<file path="config.mk">
export PLATFORM = asap7
export DESIGN_NAME = clk_div_monitor
export DESIGN_NICKNAME = d
export VERILOG_FILES = /design/src/rtl/clk_div_monitor.sv
export SDC_FILE = /design/constraint.sdc
export NUM_CORES = 1
export LEC_CHECK = 0
export BUFFER_PORTS_ARGS = -buffer_cell BUFx2_ASAP7_75t_R
export CORE_MARGIN = 3
export CORE_UTILIZATION = 40
export CORNER = BC
export CTS_CLUSTER_DIAMETER = 15
export DETAILED_ROUTE_END_ITERATION = 7
export SLEW_MARGIN = 20
export SYNTH_ARGS = -nofsm -noshare
export SYNTH_HDL_FRONTEND = slang
export SYNTH_SLANG_ARGS = --single-unit
</file>
<file path="constraint.sdc">
# times in ps, capacitances in fF
create_clock -name clk_in -period 941 [get_ports clk_in]
set_clock_uncertainty 15 [all_clocks]
set_input_delay 47.05 -clock clk_in [delete_from_list [all_inputs] [get_ports clk_in]]
set_output_delay 47.05 -clock clk_in [all_outputs]
set_load 1 [all_outputs]
</file>
<file path="src/rtl/clk_div_monitor.sv">
// Receive-side checker for a generated clock. mon_clk is oversampled in the
// clk_in domain and its rise-to-rise period and rise-to-fall high time are
// measured in clk_in cycles, then compared against an expected divide ratio.
// The block also flags out-of-tolerance periods (sticky) and stalls (stuck).
module clk_div_monitor #(
  parameter int CNT_W   = 16,
  parameter int TIMEOUT = 1024,
  parameter int TOL     = 1
) (
  input  logic             clk_in,
  input  logic             rst_n,
  input  logic             enable,
  input  logic             clr,
  input  logic             mon_clk,
  input  logic [CNT_W-1:0] expected_div,
  output logic [CNT_W-1:0] period_out,
  output logic [CNT_W-1:0] high_out,
  output logic             meas_valid,
  output logic             ratio_ok,
  output logic             err_sticky,
  output logic             stuck
);

  typedef enum logic [1:0] {
    IDLE = 2'd0,
    ARM  = 2'd1,
    MEAS = 2'd2
  } state_e;

  localparam logic [CNT_W-1:0] CNT_MAX   = '1;
  localparam logic [CNT_W-1:0] TIMEOUT_C = CNT_W'(TIMEOUT);
  localparam logic [CNT_W:0]   TOL_C     = (CNT_W+1)'(TOL);

  state_e           state_q;
  logic             s1_q, s2_q, s3_q;
  logic [CNT_W-1:0] cnt_q, cnt_d;
  logic [CNT_W-1:0] high_shadow_q;
  logic [CNT_W-1:0] period_q, high_q;
  logic             meas_valid_q, ratio_ok_q, err_q, stuck_q;

  logic             rise, fall;
  logic             active;
  logic             timeout;
  logic [CNT_W:0]   cnt_x, exp_x, diff;
  logic             in_tol;

  // Two-flop synchroniser plus an edge register; runs regardless of state.
  always_ff @(posedge clk_in) begin
    if (!rst_n) begin
      s1_q <= 1'b0;
      s2_q <= 1'b0;
      s3_q <= 1'b0;
    end else begin
      s1_q <= mon_clk;
      s2_q <= s1_q;
      s3_q <= s2_q;
    end
  end

  assign rise    = s2_q & ~s3_q;
  assign fall    = ~s2_q & s3_q;
  assign active  = (state_q == ARM || state_q == MEAS) && enable;
  assign timeout = active && !rise && (cnt_q == TIMEOUT_C);

  // Tolerance check in CNT_W+1 bits so the difference can never wrap.
  always_comb begin
    cnt_x  = {1'b0, cnt_q};
    exp_x  = {1'b0, expected_div};
    diff   = (cnt_x >= exp_x) ? (cnt_x - exp_x) : (exp_x - cnt_x);
    in_tol = (expected_div == '0) || (diff <= TOL_C);
  end

  // Cycle counter: restart on each rise, cleared when idle or on timeout,
  // otherwise counts up and sticks at all-ones.
  always_comb begin
    cnt_d = cnt_q;
    if (!active)             cnt_d = '0;
    else if (rise)           cnt_d = {{(CNT_W-1){1'b0}}, 1'b1};
    else if (timeout)        cnt_d = '0;
    else if (cnt_q != CNT_MAX) cnt_d = cnt_q + 1'b1;
  end

  // Measurement FSM with registered outputs. Later assignments win, so a
  // set of err/stuck overrides a clr issued in the same cycle.
  always_ff @(posedge clk_in) begin
    if (!rst_n) begin
      state_q       <= IDLE;
      cnt_q         <= '0;
      high_shadow_q <= '0;
      period_q      <= '0;
      high_q        <= '0;
      meas_valid_q  <= 1'b0;
      ratio_ok_q    <= 1'b0;
      err_q         <= 1'b0;
      stuck_q       <= 1'b0;
    end else begin
      cnt_q        <= cnt_d;
      meas_valid_q <= 1'b0;
      if (clr) begin
        err_q   <= 1'b0;
        stuck_q <= 1'b0;
      end
      case (state_q)
        IDLE: begin
          if (enable) state_q <= ARM;
        end
        ARM, MEAS: begin
          if (!enable) begin
            // Drop whatever was in flight; the next enable re-arms.
            state_q <= IDLE;
          end else if (rise) begin
            stuck_q <= 1'b0;
            state_q <= MEAS;
            // A rise seen in ARM only starts the first full period.
            if (state_q == MEAS) begin
              period_q     <= cnt_q;
              high_q       <= high_shadow_q;
              meas_valid_q <= 1'b1;
              ratio_ok_q   <= in_tol;
              if (!in_tol) err_q <= 1'b1;
            end
          end else if (timeout) begin
            stuck_q <= 1'b1;
            state_q <= ARM;
          end else if (fall && state_q == MEAS) begin
            high_shadow_q <= cnt_q;
          end
        end
        default: state_q <= IDLE;
      endcase
    end
  end

  assign period_out = period_q;
  assign high_out   = high_q;
  assign meas_valid = meas_valid_q;
  assign ratio_ok   = ratio_ok_q;
  assign err_sticky = err_q;
  assign stuck      = stuck_q;

endmodule
</file>
# Word-level counts from Yosys, hierarchy flattened
# Cells that the tools add are included.
[word_totals] regBits=73
[op_classes] bitwise=8 eq_ne=6 n_reduce_logical=17 n_mux=21 order_cmp=2 n_addsub=3
[ops] cell="16-bit by 16-bit subtractor with 17-bit output" n=2
[ops] cell="17-bit by 1-bit less-or-equal comparator with 1-bit output (second input constant)" n=1
[ops] cell="17-bit two-way mux" n=1
[ops] cell="16-bit by 1-bit adder with 16-bit output (second input constant)" n=1
[ops] cell="16-bit by 11-bit == test with 1-bit output (second input constant)" n=1
[ops] cell="16-bit >= comparator" n=1
[ops] cell="16-bit zero test" n=1
[ops] cell="16-bit != test (second input constant)" n=1
[ops] cell="1-bit two-way mux" n=15
[ops] cell="2-bit two-way mux" n=4
[ops] cell="4-bit AND reduction" n=2
[ops] cell="1-bit inverter" n=6
[ops] cell="5-bit AND reduction" n=1
[ops] cell="1-bit logical AND" n=4
[ops] cell="4-bit != test (second input constant)" n=1
[ops] cell="2-bit one-hot mux with 2 select lines" n=1
[ops] cell="2-bit AND reduction" n=2
[ops] cell="4-bit OR reduction" n=1
[ops] cell="3-bit nonzero test" n=1
[ops] cell="1-bit AND" n=2
[ops] cell="2-bit by 1-bit == test with 1-bit output (second input constant)" n=1
[ops] cell="2-bit == test (second input constant)" n=1
[ops] cell="2-bit zero test" n=1
[ops] cell="1-bit logical OR" n=2
[ops] cell="other kinds (3)" n=3

# Depth between registers and ports, before layout
# Gate-level depths: netlist (run 1).
[logic_depth] depth_word=9 ltp_mapped=14 ltp_nobuf=11

# Worst setup path after synthesis (run 1)
# No wires, ideal clock.
[synth_path] kind="register -> register" from="register cnt_q[1]" to="register ratio_ok_q, in the netlist ratio_ok" setup_slack_ps=588.2 stages_incl_launch_ff=15 arrival_ps=323.8 required_ps=912.0 n_path_buf=3 path_cell_list="DFFHQNx1 > BUFx3 > INVx1 > FAx1 > MAJx2 > OA221x2 > OAI21x1 > AO221x1 > BUFx6f > BUFx12f > AOI211x1 > OA21x2 > OR5x1 > OR5x1 > OAI22x1"
[synth_between] elab_chain_len=4
[synth_lines] element="start: declaration" line="36" source="logic [CNT_W-1:0] cnt_q, cnt_d;"
[synth_lines] element="start signal: assignment" line="97" source="cnt_q <= cnt_d;"
[synth_lines] element="16-bit by 16-bit subtractor with 17-bit output or 16-bit >= comparator (tied branches)" line="69" source="diff = (cnt_x >= exp_x) ? (cnt_x - exp_x) : (exp_x - cnt_x);"
[synth_lines] element="17-bit two-way mux *" line="69"
[synth_lines] element="17-bit by 1-bit less-or-equal comparator with 1-bit output *" line="70" source="in_tol = (expected_div == '0) || (diff <= TOL_C);"
[synth_lines] element="1-bit logical OR *" line="70"
[synth_lines] element="end signal: assignment" line="119" source="ratio_ok_q <= in_tol;"
[synth_lines] element="end: declaration" line="39" source="logic meas_valid_q, ratio_ok_q, err_q, stuck_q;"
# Every way passes the cells marked *; elsewhere a longest branch is shown, timed or not.
# A chain may end at the register's enable or synchronous reset.

# Worst setup path in the final report (run 1)
# Same ends and word-level chain as after synthesis.

==> impl_results.md, run 1 <==
- Drt via density: 7.36
- Largest net degree at the start of global routing: 68
- GRT Total Usage: 0.0513
- Synth async-reset ratio: 0
- Cells after Synth: 574
- Share of power burned in registers: 0.500
- Initial core utilization: 0.413
- Commonest non-fill, non-tap cell in the layout: INVx1
- Vias: 5172
- HPWL Detailed: 1200 um
- Die Height: 19.3 um
- Slew Limit Fails: 0
- F_max: 2390 MHz
- Yosys warning count: 1
- Iter 0 DRT Violations: 209
- Total clock sinks: 73
- Root Driver: BUFx4
- Clock latency on the worst-skew pair: 47 ps
- Synth Cell Area: 70.7 um2
- MaxCap Viol Count: 0
- Hold Buf Count CTS: 2
- Synth unique cells: 39
- Most frequent cells in the layout: 74 x INVx1, 73 x DFFHQNx1, 66 x NAND2x1
- Antenna-violating nets left: 0
- Hold Path Depth: 3
- Gpl congestion: 0.548
- Drt pass-1 iters: 4
- Combinational fraction of design power: 0.106
- Pwr Total: 0.234 mW
- Status: finished, final reports clean
- DRC viols: 0
- Tcrit/Tclk final: 0.444
- Relative slew margins: 0.340
- Top FF cell, synth: DFFHQNx1
- Crit path required time: 961 ps
- H-Tree Depth: 3
- Pwr per Cell Area: 3050 mW/mm2
- #FFs+latches synth: 73
- Post-CTS Setup Inserts: 0
- Crit. Startpoint: cnt_q[1]$_SDFFE_PP0P_
- Number of setup violations in the final report: 0
- Hold Crit Start: mon_clk
- Input/output buffers: 56
- RSZ-0062 raised after global routing: false
- Net Sw Power: 0.0541 mW
- Post-DP Area: 74.1 um2
- CP startpoint kind: flip-flop
- Wire length per cell: 2.29 um
- Clock power frac: 0.394
- Sequential share of the synthesized area: 0.301
- First-pass GRT wire length: 2440 um
- LEAKAGE: 55.1 nW
- Synth-to-Final Area Change: 8.66%
- Rows: 48
- Internal: 0.180 mW
- Die area: 372 um2
- Tmin final: 418 ps
- Final Hold Vio Count: 0
- Cts bufs inserted: 9
- CTS tree: built
- Hold Path Class: in2reg
- Clock-pin slew on the worst setup and hold paths: 17 ps
- Critical path class: reg2reg
- Fin nets: 625
- Setup total negative slack: 0 ps
- Final Instance Area: 76.9 um2
- Core area: 171 um2
- Switching Share: 0.231
- Endpoint class of the critical path: flip-flop
- I/O pin total: 57
- Reg2reg start: cnt_q[1]$_SDFFE_PP0P_
- Longest Clk Path Bufs: 2
- Layout cell share with drive strength beyond 1: 0.432
- Avg Inst Size Synth: 0.123 um2
- DRT Wirelength: 1610 um
- Maximum fanout along the worst path: 19
- Worst EP arrival: 438 ps
- R2R depth: 11
- Max VDD drop: 1090 uV
- Ant diodes: 0
- Worst-Margin Slew: 211 ps
- Vias in the first global route: 4641
- Syn Nets: 597
- Die W: 19.3 um
- Post_cts resized: 0
- GRT Residual Overflow: 0
[registers in the layout (all words and copies together), names as in the netlist]
register / flops
state_q: 2
ratio_ok: 1
s3_q: 1
period_out: 16
s2_q: 1
high_out: 16
stuck: 1
s1_q: 1
err_sticky: 1
high_shadow_q: 16
cnt_q: 16
meas_valid: 1
[worst max-delay path, stage by stage, from the launching register on]
cell and delay, ps:
DFFHQNx1 69, INVx1 24, FAx1 29, MAJx2 24, OA221x2 19, OAI21x1 11
AO221x1 64, OA211x2 57, OA21x2 19, OR4x1 25, OR5x1 35, OAI22x1 13
[synth_stat cells, types with 5 or more instances]
library cell / n / area share
INVx1: 74 / 0.046
DFFHQNx1: 73 / 0.30
NAND2x1: 66 / 0.082
OA211x2: 65 / 0.11
BUFx2: 34 / 0.035
AND2x2: 33 / 0.041
OR2x2: 21 / 0.026
AND3x1: 18 / 0.022
XOR2x2: 18 / 0.041
OA21x2: 16 / 0.023
OR3x1: 16 / 0.020
AO21x1: 13 / 0.016
MAJx2: 12 / 0.022
OR5x1: 11 / 0.018
AOI21x1: 10 / 0.016
OAI21x1: 10 / 0.016
AO221x1: 8 / 0.016
AND4x1: 7 / 0.010
NOR2x1: 7 / 0.0087
XNOR2x2: 7 / 0.016
BUFx3: 6 / 0.0074
NOR3x1: 6 / 0.014
OR4x1: 6 / 0.0087
NAND3x1: 5 / 0.011
[cells by family after synthesis]
group | Yosys count | synth area share
and+or+nand+nor | 204 | 0.275
AOI/OAI and AO/OA | 141 | 0.243
buffers and inverters | 117 | 0.0961
DFF | 73 | 0.301
xor gates and xnor gates | 25 | 0.0567
adders and majority gates | 14 | 0.0280
[power by group through the flow]
stage / clock [mW] / combinational (mW) / sequential, mW
6_report: 0.0922 / 0.0248 / 0.117
5_1_grt: 0.0967 / 0.0258 / 0.117
4_1_cts: 0.0933 / 0.0247 / 0.117
3_5_place_dp: 0 / 0.0245 / 0.122
3_3_place_gp: 0 / 0.0244 / 0.122
2_1_floorplan: 0 / 0.0205 / 0.121
[path summary, 6_finish.rpt]
path / end / slack, ps
worst min register to register: s2_q$_SDFF_PN0_ / 27
worst max register to register: ratio_ok$_SDFFE_PN0P_ / 523
worst min-delay path: s1_q$_SDFF_PN0_ / 7
worst max-delay path: ratio_ok$_SDFFE_PN0P_ / 523
[stage by stage]
| stage | hold slack (ps) | setup WS, ps | std cells | utilization |
|---|---|---|---|---|
| floorplan | 26.3 | 588 | 574 | - |
| finish | 6.89 | 523 | 703 | 0.448 |
| global route | 3.17 | 511 | 703 | 0.448 |
| detailed placement | 27.3 | 526 | 683 | 0.432 |
| global placement | 27.4 | 532 | 683 | 0.432 |
| CTS | 5.46 | 525 | 701 | 0.444 |
[routing by layer]
metal  up-vias  wire, um  GRT usage
M2        2828       646      0.115
M4          46       143     0.0212
M3         262       770      0.101
M7           -         0          0
M5           0        46     0.0118
M6           0         0          0
M1        2036         -          -
[final cells by class]
class,count,area (um2)
Tap cell,96,2.80
Sequential cell,73,21.3
Inverter,74,3.24
Multi-Input combinational cell,384,42.7
Clock buffer,16,2.00
Fill cell,880,94.6
Timing Repair Buffer,60,4.87
(Power assumes the default switching activity.)
==> run 2, diff against run 1 <==
ABC_AREA = 1   (was default)
clock period = 350 ps   (was 941 ps; I/O delays follow)
==> run 2 against run 1 <==
Final cell count up 25%; synthesized area up 20%; sequential share of layout area down 4.8 points; combinational power rose to 5.0 times the previous value; first-iteration DRC count down 30%; largest power group unchanged.
==> impl_results.md, run 2 <==
- Core area: 208 um2
- Cts bufs inserted: 9
- Worst EP arrival: 342 ps
- Avg Inst Size Synth: 0.119 um2
- MaxCap Viol Count: 0
- FF-to-FF End: ratio_ok$_SDFFE_PN0P_
- Fin nets: 792
- Hold Path Class: in2reg
- CP Cell Sequence: AND2x2, INVx1, FAx1, OAI21x1, AOI21x1, OAI21x1, BUFx6f, OAI21x1, NAND2x1, NAND2x1, NOR2x1, NAND3x1, OAI21x1, AND2x4
- Gpl congestion: 0.564
- Final Hold Vio Count: 0
- Post-DP Area: 89.6 um2
- DRC viols: 0
- Input/output buffers: 56
- First-pass GRT wire length: 3010 um
- Final core utilization: 0.447
- Die Height: 20.6 um
- FILL cells: 1101
- Pwr per Cell Area: 7810 mW/mm2
- Tcrit/Tclk final: 0.902
- LEAKAGE: 62.1 nW
- Sequential share of the synthesized area: 0.251
- CP max stage cell: DFFHQNx1
- Min Hold Slack: 3.10 ps
- Relative slew margins: 0.529
- CP top delay family: compound AO/OA/AOI/OAI gates
- Clock-pin slew on the worst setup and hold paths: 21 ps
- Number of setup violations in the final report: 0
- R2R Setup Slk: 34 ps
- Syn Nets: 737
- FF/Latch Area: 21.3 um2
- Count leader, synth: INVx1
- GRT Total Usage: 0.0541
- Worst path max stage delay: 50 ps
- Wire length per cell: 2.18 um
- Synth unique cells: 32
- WP depth: 14
- Total clock sinks: 73
- Longest Clk Path Bufs: 2
- Antenna-violating nets left: 0
- CTS tree: built
- RSZ-0062 raised after global routing: false
- Most used cell, CP: OAI21x1
- Buf+Inv Stages, Crit Path: 2
- Yosys warning count: 1
- Synth-to-Final Area Change: 9.67%
- Post_cts resized: 0
- Hold Path Depth: 6
- CP startpoint kind: flip-flop
- Ant diodes: 0
- HPWL Detailed: 1620 um
- Vias: 5971
- H-Tree Depth: 3
- Die area: 422 um2
- Crit path required time: 376 ps
- Synth async-reset ratio: 0
- Pwr Total: 0.726 mW
- Drt via density: 6.79
- Root Driver: BUFx4
- Vias in the first global route: 5828
- Most frequent cells in the layout: 103 x INVx1, 92 x AOI21x1, 84 x NAND2x1
- Synth Cell Area: 84.7 um2
- Setup total negative slack: 0 ps
- Die W: 20.6 um
- F_max: 3170 MHz
- Cells after Synth: 714
- Dominant cells by area after synthesis: DFFHQNx1 25%, AOI21x1 13%, NAND2x1 8.7%
- Drt pass-1 iters: 4
- R2R depth: 14
- Max VDD drop: 3120 uV
- Critical path class: reg2reg
- Leading area contributor after synthesis: DFFHQNx1
- Worst-Margin Slew: 151 ps
- Layout cell share with drive strength beyond 1: 0.296
- Top FF cell, synth: DFFHQNx1
- GRT Residual Overflow: 0
- Critical Path End: ratio_ok$_SDFFE_PN0P_
- Reg2reg start: cnt_q[0]$_SDFFE_PN0P_
- Post-synth top area share: 0.251
- Clock latency on the worst-skew pair: 48 ps
- Rows: 53
- Initial core utilization: 0.408
- I/O pin total: 57
- Final Instance Area: 92.9 um2
- Tmin final: 316 ps
- Maximum fanout along the worst path: 13
- Slew Limit Fails: 0
- Iter 0 DRT Violations: 147
- Crit. Startpoint: cnt_q[0]$_SDFFE_PN0P_
- Area of the multi-input gates: 55.3 um2
- Most frequent cells after synthesis: 103 x INVx1, 92 x AOI21x1, 84 x NAND2x1, 73 x DFFHQNx1, 69 x NOR2x1
- Endpoint class of the critical path: flip-flop
- Status: finished, final reports clean
- #FFs+latches synth: 73
- DRT Wirelength: 1910 um
- Largest net degree at the start of global routing: 41
- Commonest non-fill, non-tap cell in the layout: INVx1
run 2: worst reg2reg max path, delay by kind of cell (launching register included):
family                     cells  stage delay, ps
AOI/OAI and AO/OA              5              94
adders and majority gates      1              30
buffers and inverters          2              41
DFF                            1              50
and+or+nand+nor                6              79
run 2: final cells by class:
class / count / area share
Tap cell: 106 / 0.0333
Timing Repair Buffer: 79 / 0.0647
Inverter: 105 / 0.0497
Clock buffer: 12 / 0.0206
Sequential cell: 73 / 0.229
Clock inverter: 4 / 0.00706
Multi-Input combinational cell: 501 / 0.596
run 2: metrics by stage:
| stage | setup slack (ps) | instances |
|---|---|---|
| 2_1_floorplan | 53.4 | 714 |
| 5_1_grt | 21.0 | 880 |
| 4_1_cts | 36.2 | 879 |
| 3_3_place_gp | 36.5 | 854 |
| 3_5_place_dp | 34.0 | 854 |
| 6_report | 34.3 | 880 |
run 2: cells by family (layout without fill, tap and decap cells):
family,count (synthesis),count (layout),share of synthesized area
buf+inv,140,200,0.0955
fa+ha+maj,2,2,0.00482
simple gates,209,209,0.240
flops,73,73,0.251
compound gates,243,243,0.319
xor+xnor,47,47,0.0890
run 2: what timing repair did:
| action | CTS | global route |
|---|---|---|
| endpoints found under the hold margin | 5 | 1 |
| hold buffers | 9 | 1 |
| setup buffers | 0 | 0 |
run 2: worst min-delay path by stage:
stage                        from                      end  slack, ps
after floorplan           mon_clk          s1_q$_SDFF_PN0_          5
after global placement    mon_clk          s1_q$_SDFF_PN0_         16
after detailed placement  mon_clk          s1_q$_SDFF_PN0_         17
after CTS                     clr         stuck$_SDFF_PN0_        0.9
after global routing       enable  state_q[0]$_SDFFE_PN0P_          3
final                      enable  state_q[0]$_SDFFE_PN0P_          3
run 2: routing by layer:
metal	vias up	wire (um)	global-route usage	part of all wire
M1	2419	-	-	-
M2	3268	707	0.108	0.37
M7	-	0	0	0
M4	61	138	0.0201	0.072
M5	0	92	0.0188	0.048
M6	0	0	0	0
M3	223	977	0.114	0.51
run 2: where the power goes:
part	switching, mW	leakage [nW]	internal, mW
clock network	0.132	2.05	0.154
registers	0.00185	12.0	0.314
logic	0.0747	48.0	0.0482
==> run 3, diff against run 2 <==
CTS_BUF_LIST = BUFx4_ASAP7_75t_R BUFx8_ASAP7_75t_R BUFx16f_ASAP7_75t_R   (was default)
==> run 3 against run 2 <==
Critical path depth unchanged; worst hold slack worse by 0.96 ps; die area unchanged; final cell count down 0.11%; setup slack worse by 0.67 ps.
==> impl_results.md, run 3 (same netlist as run 2, synthesis figures left out) <==
- Status: finished, final reports clean
- Vias: 6021
- Reg2reg start: cnt_q[0]$_SDFFE_PN0P_
- Rows: 53
- Core area: 208 um2
- Commonest non-fill, non-tap cell in the layout: INVx1
- M2 Wirelength: 704 um
- Worst-Margin Slew: 148 ps
- H-Tree Depth: 3
- Critical path class: reg2reg
- Worst EP arrival: 343 ps
- DRC viols: 0
- Vias in the first global route: 5821
- First-pass GRT wire length: 3000 um
- Iter 0 DRT Violations: 123
- Gpl congestion: 0.564
- Input/output buffers: 56
- Switching Share: 0.294
- Largest net degree at the start of global routing: 41
- Initial core utilization: 0.408
- Internal: 0.498 mW
- Clock latency on the worst-skew pair: 48 ps
- Synth-to-Final Area Change: 9.38%
- Endpoint class of the critical path: flip-flop
- Drt pass-1 iters: 4
- Die W: 20.6 um
- Longest Clk Path Bufs: 2
- DRT Wirelength: 1910 um
- Final Instance Area: 92.7 um2
- Antenna-violating nets left: 0
- Hold Path Class: in2reg
- Fin nets: 791
- Global Route M3 Usage: 0.114
- Total clock sinks: 73
- CTS tree: built
- Die Height: 20.6 um
- R2R depth: 14
- Post-CTS Setup Inserts: 0
- Tmin final: 316 ps
- LEAKAGE: 61.8 nW
- Relative slew margins: 0.536
- Setup total negative slack: 0 ps
- Max VDD drop: 2530 uV
- M2 Resource Use GR: 0.108
- Net Sw Power: 0.208 mW
- MaxCap Viol Count: 0
- Combinational fraction of design power: 0.174
- GRT Residual Overflow: 0
- Post-DP Area: 89.6 um2
- Drt via density: 6.85
- Most frequent cells in the layout: 103 x INVx1, 92 x AOI21x1, 84 x NAND2x1
- Root Driver: BUFx4
- F_max: 3160 MHz
- Routed wl M3: 973 um
- RSZ-0062 raised after global routing: false
- Crit. Startpoint: cnt_q[0]$_SDFFE_PN0P_
- Slew Limit Fails: 0
- I/O pin total: 57
- M4 wire length: 141 um
- Clock power frac: 0.378
- Die area: 422 um2
- M4 usage: 0.0201
- GRT Total Usage: 0.0540
- Tcrit/Tclk final: 0.904
- Crit path required time: 376 ps
- Share of power burned in registers: 0.448
- Pwr per Cell Area: 7620 mW/mm2
- Clock-pin slew on the worst setup and hold paths: 20 ps
- HPWL Detailed: 1620 um
- Cts bufs inserted: 9
- Maximum fanout along the worst path: 13
- Final Hold Vio Count: 0
- FILL cells: 1104
- R2R Setup Slk: 34 ps
- FF-to-FF End: ratio_ok$_SDFFE_PN0P_
- CP startpoint kind: flip-flop
- Layout cell share with drive strength beyond 1: 0.295
- Busiest layer in global routing: M3
- Wire length per cell: 2.18 um
- Critical Path End: ratio_ok$_SDFFE_PN0P_
- Ant diodes: 0
- Number of setup violations in the final report: 0
## run 3: changes by cell type in the layout (fill, tap and decap cells not counted), sizes merged
cell	previous run	this run
BUF	91	90
## run 3: worst max-delay path, cell delays in order, from the launching register on
cell      delay [ps]
DFFHQNx1          50
AND2x2            25
INVx1             15
FAx1              29
OAI21x1           27
AOI21x1           14
OAI21x1           23
BUFx6f            24
OAI21x1           12
NAND2x1           12
NAND2x1            8
NOR2x1             9
NAND3x1            9
OAI21x1           14
AND2x4            15
## run 3: layer usage
| layer | share of wire | up-vias |
|---|---|---|
| M2 | 0.37 | 3290 |
| M4 | 0.074 | 64 |
| M1 | - | 2417 |
| M3 | 0.51 | 250 |
| M6 | 0 | 0 |
| M5 | 0.049 | 0 |
| M7 | 0 | - |
## run 3: stage by stage
stage | utilization | setup slack, ps | cells | hold slack (ps) | total power [mW]
3_3_place_gp | 0.431 | 36.5 | 854 | 16.4 | 0.449
5_1_grt | 0.446 | 21.0 | 879 | 0.105 | 0.722
2_1_floorplan | - | 53.4 | 714 | 4.65 | 0.429
6_report | 0.446 | 33.6 | 879 | 2.14 | 0.706
3_5_place_dp | 0.431 | 34.0 | 854 | 16.7 | 0.449
4_1_cts | 0.446 | 36.2 | 879 | 1.01 | 0.709
## run 3: layout make-up
type / count / area [um2] / area share
clock inverters: 4 / 0.656 / 0.00708
inverters: 105 / 4.62 / 0.0499
well taps: 106 / 3.09 / 0.0334
clock buffers: 12 / 1.74 / 0.0187
multi-input cells: 501 / 55.3 / 0.597
flip-flops and latches: 73 / 21.3 / 0.230
repair buffers: 78 / 5.93 / 0.0640
## run 3: power by group through the flow
stage                     registers [mW]  logic, mW  clock network (mW)
after floorplan                    0.329      0.101                   0
after global placement             0.329      0.120                   0
after detailed placement           0.329      0.121                   0
after CTS                          0.316      0.123               0.270
after global routing               0.316      0.128               0.278
final                              0.316      0.123               0.267
## run 3: how the worst min path moves through the flow
stage	from	end	slack [ps]	depth (start not counted)
after CTS	clr	stuck$_SDFF_PN0_	1	5
after global routing	clr	stuck$_SDFF_PN0_	0.1	5
after detailed placement	mon_clk	s1_q$_SDFF_PN0_	17	2
after global placement	mon_clk	s1_q$_SDFF_PN0_	16	2
final	rst_n	meas_valid$_SDFF_PN0_	2	2
after floorplan	mon_clk	s1_q$_SDFF_PN0_	5	1
## run 3: what timing repair did
item / CTS / global route
hold buffers: 9 / 0
resized for setup: 0 / 0
setup endpoints to repair: 0 / 0
hold endpoints to repair: 5 / 0
